===== config.mk =====
export PLATFORM = asap7
export DESIGN_NAME = bec_slave_if_flat
export DESIGN_NICKNAME = d
export VERILOG_FILES = /design/src/rtl/bec_slave_if_if.sv /design/src/rtl/bec_slave_if.sv /design/src/flat_wrapper.sv
export SDC_FILE = /design/constraint.sdc
export NUM_CORES = 2
export LEC_CHECK = 0
export BUFFER_PORTS_ARGS = -buffer_cell BUFx2_ASAP7_75t_R
export CAP_MARGIN = 25
export CORE_AREA = 0.5 0.5 49.6 49.8
export CORNER = TC
export CTS_BUF_LIST = BUFx8_ASAP7_75t_R
export DETAILED_ROUTE_END_ITERATION = 12
export DIE_AREA = 0 0 50.1 50.3
export GPL_TIMING_DRIVEN = 0
export HOLD_SLACK_MARGIN = 8.0
export PLACE_DENSITY_LB_ADDON = 0.2
export SETUP_SLACK_MARGIN = 30.0
export SYNTH_ARGS = -nofsm -noshare
export SYNTH_HDL_FRONTEND = slang
export SYNTH_SLANG_ARGS = --single-unit
export TNS_END_PERCENT = 10

===== constraint.sdc =====
# times in ps, capacitances in fF
create_clock -name clk -period 4660 [get_ports clk]
set_clock_uncertainty 20 [all_clocks]
set_input_delay 932 -clock clk [delete_from_list [all_inputs] [get_ports clk]]
set_output_delay 932 -clock clk [all_outputs]
set_load 0.5 [all_outputs]

===== src/rtl/bec_slave_if_if.sv =====
// Controller<->BEC bus: operand write channel, run request, serial key handshake and result return.
interface bec_slave_if_if #(
  parameter int unsigned W = 163
);
  logic         load_data;
  logic         trigLoad;
  logic [2:0]   load_status;
  logic [W-1:0] data_in;
  logic         master_ena_proc;
  logic         ki;
  logic         next_key;
  logic         slv_done;
  logic [3:0]   becStatus;
  logic [W-1:0] data_out;

  modport master (
    output load_data, trigLoad, load_status, data_in, master_ena_proc, ki,
    input  next_key, slv_done, becStatus, data_out
  );

  modport slave (
    input  load_data, trigLoad, load_status, data_in, master_ena_proc, ki,
    output next_key, slv_done, becStatus, data_out
  );
endinterface


===== src/rtl/bec_slave_if.sv =====
// BEC-side bus endpoint: captures six operands, streams the key bit-serially into the
// ladder core, and returns the core result to the controller.
module bec_slave_if #(
  parameter int unsigned W        = 163,
  parameter int unsigned KEY_BITS = 163
) (
  input  logic         clk,
  input  logic         rst,
  bec_slave_if_if.slave bus,
  output logic [W-1:0] op_w1,
  output logic [W-1:0] op_z1,
  output logic [W-1:0] op_w2,
  output logic [W-1:0] op_z2,
  output logic [W-1:0] op_inv_w0,
  output logic [W-1:0] op_d,
  output logic         core_init,
  output logic         core_step,
  output logic         core_bit,
  input  logic         core_step_done,
  input  logic         core_done,
  input  logic [W-1:0] core_result
);
  localparam int unsigned CW = $clog2(KEY_BITS + 1);

  typedef enum logic [3:0] {
    IDLE  = 4'h0,
    LOAD  = 4'h1,
    ARM   = 4'h2,
    KEY   = 4'h3,
    KWAIT = 4'h4,
    CORE  = 4'h5,
    DONE  = 4'h6,
    ERR   = 4'hF
  } state_t;

  state_t        state_q, state_d;
  logic [CW-1:0] cnt_q, cnt_d;
  logic [5:0]    mask_q, mask_d;
  logic [W-1:0]  op_reg_q [6];
  logic [W-1:0]  op_reg_d [6];
  logic          trig_q, ld_q;
  logic          next_key_q, next_key_d;
  logic          core_init_q, core_init_d;
  logic          core_step_q, core_step_d;
  logic          core_bit_q, core_bit_d;
  logic          slv_done_q, slv_done_d;
  logic [W-1:0]  data_out_q, data_out_d;
  logic          trig_edge, ld_rise, capture, abort;

  always_comb begin
    trig_edge = bus.trigLoad & ~trig_q;
    ld_rise   = bus.load_data & ~ld_q;
    capture   = (state_q == LOAD) && trig_edge && bus.load_data && (bus.load_status <= 3'd5);
    abort     = !bus.master_ena_proc &&
                ((state_q == ARM) || (state_q == KEY) || (state_q == KWAIT) || (state_q == CORE));
  end

  always_comb begin
    state_d    = state_q;
    cnt_d      = cnt_q;
    mask_d     = mask_q;
    op_reg_d   = op_reg_q;
    slv_done_d = slv_done_q;
    data_out_d = data_out_q;

    for (int unsigned i = 0; i < 6; i++) begin
      if (capture && (bus.load_status == 3'(i))) begin
        op_reg_d[i] = bus.data_in;
        mask_d[i]   = 1'b1;
      end
    end

    // Abort outranks any same-cycle core_step_done/core_done.
    if (abort) begin
      state_d = IDLE;
      mask_d  = '0;
    end else begin
      case (state_q)
        IDLE: if (ld_rise) begin
          state_d    = LOAD;
          slv_done_d = 1'b0;
          data_out_d = '0;
          mask_d     = '0;
        end
        LOAD: if (bus.master_ena_proc) begin
          state_d = (mask_q == 6'h3F) ? ARM : ERR;
        end
        ARM: begin
          cnt_d   = '0;
          state_d = KEY;
        end
        KEY: state_d = KWAIT;
        KWAIT: if (core_step_done) begin
          cnt_d   = cnt_q + 1'b1;
          state_d = (cnt_q == CW'(KEY_BITS - 1)) ? CORE : KEY;
        end
        CORE: if (core_done) begin
          data_out_d = core_result;
          slv_done_d = 1'b1;
          state_d    = DONE;
        end
        DONE: if (ld_rise) begin
          state_d    = LOAD;
          slv_done_d = 1'b0;
          mask_d     = '0;
        end
        ERR: begin
          slv_done_d = 1'b0;
          if (!bus.master_ena_proc) state_d = IDLE;
        end
        default: state_d = IDLE;
      endcase
    end

    // Pulses are registered from the next state so they line up with the KEY/ARM cycle.
    next_key_d  = (state_d == KEY);
    core_step_d = (state_d == KEY);
    core_init_d = (state_d == ARM);
    core_bit_d  = (state_d == KEY) ? bus.ki : core_bit_q;
  end

  always_ff @(posedge clk or posedge rst) begin
    if (rst) begin
      state_q     <= IDLE;
      cnt_q       <= '0;
      mask_q      <= '0;
      trig_q      <= 1'b0;
      ld_q        <= 1'b0;
      next_key_q  <= 1'b0;
      core_init_q <= 1'b0;
      core_step_q <= 1'b0;
      core_bit_q  <= 1'b0;
      slv_done_q  <= 1'b0;
      data_out_q  <= '0;
      for (int unsigned i = 0; i < 6; i++) op_reg_q[i] <= '0;
    end else begin
      state_q     <= state_d;
      cnt_q       <= cnt_d;
      mask_q      <= mask_d;
      trig_q      <= bus.trigLoad;
      ld_q        <= bus.load_data;
      next_key_q  <= next_key_d;
      core_init_q <= core_init_d;
      core_step_q <= core_step_d;
      core_bit_q  <= core_bit_d;
      slv_done_q  <= slv_done_d;
      data_out_q  <= data_out_d;
      op_reg_q    <= op_reg_d;
    end
  end

  assign bus.next_key  = next_key_q;
  assign bus.slv_done  = slv_done_q;
  assign bus.becStatus = state_q;
  assign bus.data_out  = data_out_q;
  assign core_init     = core_init_q;
  assign core_step     = core_step_q;
  assign core_bit      = core_bit_q;
  assign op_w1         = op_reg_q[0];
  assign op_z1         = op_reg_q[1];
  assign op_w2         = op_reg_q[2];
  assign op_z2         = op_reg_q[3];
  assign op_inv_w0     = op_reg_q[4];
  assign op_d          = op_reg_q[5];
endmodule


===== src/flat_wrapper.sv =====
// flat-port wrapper written by rule: the top's interface ports become plain ports
module bec_slave_if_flat 
#(
  parameter int unsigned W        = 163,
  parameter int unsigned KEY_BITS = 163
)
  (clk, rst, op_w1, op_z1, op_w2, op_z2, op_inv_w0, op_d, core_init, core_step, core_bit, core_step_done, core_done, core_result, bus_load_data, bus_trigLoad, bus_load_status, bus_data_in, bus_master_ena_proc, bus_ki, bus_next_key, bus_slv_done, bus_becStatus, bus_data_out);
  bec_slave_if_if #(.W(W)) bus_i ();
  input  logic clk;
  input  logic rst;
  output logic [W-1:0] op_w1;
  output logic [W-1:0] op_z1;
  output logic [W-1:0] op_w2;
  output logic [W-1:0] op_z2;
  output logic [W-1:0] op_inv_w0;
  output logic [W-1:0] op_d;
  output logic core_init;
  output logic core_step;
  output logic core_bit;
  input  logic core_step_done;
  input  logic core_done;
  input  logic [W-1:0] core_result;
  input wire logic [$bits(bus_i.load_data)-1:0] bus_load_data;
  input wire logic [$bits(bus_i.trigLoad)-1:0] bus_trigLoad;
  input wire logic [$bits(bus_i.load_status)-1:0] bus_load_status;
  input wire logic [$bits(bus_i.data_in)-1:0] bus_data_in;
  input wire logic [$bits(bus_i.master_ena_proc)-1:0] bus_master_ena_proc;
  input wire logic [$bits(bus_i.ki)-1:0] bus_ki;
  output wire logic [$bits(bus_i.next_key)-1:0] bus_next_key;
  output wire logic [$bits(bus_i.slv_done)-1:0] bus_slv_done;
  output wire logic [$bits(bus_i.becStatus)-1:0] bus_becStatus;
  output wire logic [$bits(bus_i.data_out)-1:0] bus_data_out;
  assign bus_i.load_data = bus_load_data;
  assign bus_i.trigLoad = bus_trigLoad;
  assign bus_i.load_status = bus_load_status;
  assign bus_i.data_in = bus_data_in;
  assign bus_i.master_ena_proc = bus_master_ena_proc;
  assign bus_i.ki = bus_ki;
  assign bus_next_key = bus_i.next_key;
  assign bus_slv_done = bus_i.slv_done;
  assign bus_becStatus = bus_i.becStatus;
  assign bus_data_out = bus_i.data_out;
  bec_slave_if #(.W(W), .KEY_BITS(KEY_BITS)) u_core (.clk(clk), .rst(rst), .bus(bus_i), .op_w1(op_w1), .op_z1(op_z1), .op_w2(op_w2), .op_z2(op_z2), .op_inv_w0(op_inv_w0), .op_d(op_d), .core_init(core_init), .core_step(core_step), .core_bit(core_bit), .core_step_done(core_step_done), .core_done(core_done), .core_result(core_result));
endmodule

==> impl_metrics.toml <==
[global_route]
gr-usage-all-layers_pct = 12.6
grt_max_degree = 60
grt_pass1_wl_mm = 36.9
grt_pass1_vias = 50300
gr-total-overflow = 0

[hold_path]
hp-class = "flip-flop to flip-flop"
hold_start = "u_core.core_bit"
min_path_cells = 1
hold-path-endpoint = "u_core.core_bit"

[clocking]
cts_sinks = 1165
clkTransAtPathRegs_ps = 15
holdBufCountCts = 0
cts_max_level = 4
cts_buffer_depth = 3
numCtsBuffers = 150
cts_resized = 0
clk_latency_ps = 113
cts_setup_buffers = 0
cts-root-buf = "BUFx8"
cts_tree = "built"

[route]
wl_m2_mm = 9.44
vias = 57400
wl_m4_mm = 4.50
ant_nets = 0
via_per_inst = 7.00
routed_wirelength_mm = 27.4
drt_first_pass_iters = 4
drt_iter0_drc = 977
drc = 0
wl_per_cell_um = 3.34
wl_m3_mm = 11.8

[cells_and_area]
layout_common_cells = "1580 x BUFx2, 1216 x INVx1, 1165 x DFFASRHQNx1, 1165 x TIEHIx1, 986 x NAND2x1"
final_common_cell = "BUFx2"
multi_input_area_sq_um = 217
final-seq-area_sq_um = 442
diodes = 0
syn2layout_area_growth_pct = 29.9
layout.nets = 7969
filler_cell_count = 12200
design_area_sq_um = 959
final_layout_size_suffix_gt1_share_pct = 38.5

[place]
place_congestion = 0.606
port_buffers = 1486
dp_hpwl_mm = 21.3
placed_area_sq_um = 922

[critical_path]
setup.worst_path.start = "rst"
r2r_cells = 9
slowest_delay_ps = 53
critPathKind = "input pin to asynchronous set/reset pin"
critPathSlowestCell = "BUFx24"
path_cells = "BUFx2 -> INVx4 -> BUFx24 -> BUFx24 -> BUFx24 -> BUFx24 -> BUFx24 -> BUFx24 -> BUFx24 -> BUFx24 -> BUFx24"
r2r_end = "u_core.op_z2[13]"
rr_startpoint = "u_core.bus.becStatus[1]"
crit_path_max_fanout = 53
cp-start-kind = "input pin"
crit_path_frequent_cell = "BUFx24"
cp-end-kind = "asynchronous set/reset pin"
cp.arrival_ps = 1507
crit_required_ps = 4769
rrSetupSlack_ps = 4219

[run_status]
status = "finished, final reports clean"

[yosys]
postSynthAreaPerCell_sq_um = 0.154
ys_types = 33
synthFlopType = "DFFASRHQNx1"
synthArstFlopShare_pct = 100
synth-seq-area-share_pct = 59.8
yosysWarningCount = 1
syn_area_sq_um = 738
syn_inst = 4805
ys_ff_latch = 1165

[sta]
final_hold_viol_count = 0
rsz0062_at_grt = "no"
tightest_slew_ps = 138
maxSlewHeadroom_pct = 56.9
drv_slew = 0
setup_violations = 0
min_period_over_period_pct = 30.0
clock.fmax_ghz = 0.715
fin_crit_ps = 1398

[floorplanning]
die_area_sq_mm = 0.00252
io_pins = 1487
start_util_pct = 30.6
die_w_um = 50.1
coreArea_sq_mm = 0.00241
rows = 182
die_h_um = 50.3

[power]
finalPower_mw = 0.982
vdd.ir_drop.worst_mv = 0.409
power_leakage_nw = 855
p_per_area_mw_per_mm2 = 1020

[flow_run]
max_cap_viol_count = 0
## worst max-delay path: cells and delay by family
family	cells	cell delay (ps)
buf+inv	11	429
## through the flow
stage               TNS (ps)  utilization [%]  instances  worst slack, ps  hold WS (ps)
floorplan                  0                -       5969              431          35.6
CTS                        0             39.8       8206             3350          38.5
global route               0             39.8       8206             3241          39.8
finish                     0             39.8       8206             3262          38.4
global placement     -742843             37.8       7911             -888          37.6
detailed placement         0             38.2       7936             3208          38.7
## synthesized netlist by cell type, types with 2 or more instances
master	count	share of area (%)
AO21x1	5	0.059
NAND2x1	986	12
OR3x1	12	0.14
BUFx6f	56	1.1
AND3x1	8	0.095
OR5x1	2	0.032
OA21x2	979	14
AND5x1	2	0.032
AND4x1	8	0.11
AOI21x1	9	0.14
AO22x1	163	2.9
XOR2x2	2	0.043
OR2x2	3	0.036
NOR2x1	7	0.083
BUFx2	94	0.93
BUFx4f	16	0.25
BUFx3	78	0.92
DFFASRHQNx1	1165	60
OAI21x1	3	0.047
INVx1	1161	6.9
AND2x2	5	0.059
BUFx12f	20	0.71
OR4x1	8	0.11
XNOR2x2	4	0.087
## logic make-up (layout without fill, tap and decap cells)
kind of cell | after synthesis | in the layout | share of synthesized area (%)
buffers and inverters | 1426 | 3207 | 10.8
flip-flops | 1165 | 1165 | 59.8
AO/OA/AOI/OAI | 1164 | 1164 | 16.8
AND/OR/NAND/NOR | 1043 | 1043 | 12.4
XOR/XNOR | 6 | 6 | 0.130
other | 1 | 1165 | 0.00593
## registers in the layout, indices dropped and copies added (netlist names), 4 cells and up
register              flops
u_core.bus.data_out     163
u_core.op_z1            163
u_core.op_z2            163
u_core.bus.becStatus      4
u_core.op_inv_w0        163
u_core.mask_q             6
u_core.op_w1            163
u_core.op_d             163
u_core.op_w2            163
u_core.cnt_q              8
## worst max path at each step
stage                                    to  cells past startpoint
CTS                        u_core.op_z2[26]                     11
finish                 u_core.op_inv_w0[22]                     11
detailed placement     u_core.op_inv_w0[23]                     11
global placement       u_core.op_inv_w0[24]                      2
global route           u_core.op_inv_w0[22]                     11
floorplan           u_core.bus.becStatus[0]                      1
## area by class of cell
type                            count  share of cell area, %
Tap cell                          456                   1.39
Sequential cell                  1165                   46.0
Inverter                         1162                   5.30
Timing Repair Buffer             1511                   12.4
Tie cell                         1165                   5.31
Buffer                            264                   3.02
Multi-Input combinational cell   2213                   22.6
Clock buffer                      184                   3.36
Clock inverter                     86                  0.571
## report_power, final
group          total, mW  switching (mW)  internal, mW
Combinational      0.297           0.133         0.164
Sequential         0.432          0.0469         0.385
Clock              0.253           0.115         0.137
Total              0.982           0.295         0.686
## routing by layer
layer | global-route usage, % | share of wire [%] | vias to the layer above
M1 | - | - | 19000
M2 | 27.3 | 34 | 32700
M3 | 22.8 | 43 | 4598
M4 | 8.33 | 16 | 1121
M5 | 4.44 | 5.8 | 28
M6 | 0.161 | 0.16 | 10
M7 | 0 | 0.0037 | -
Note: power is estimated with default switching activity, not from simulation.
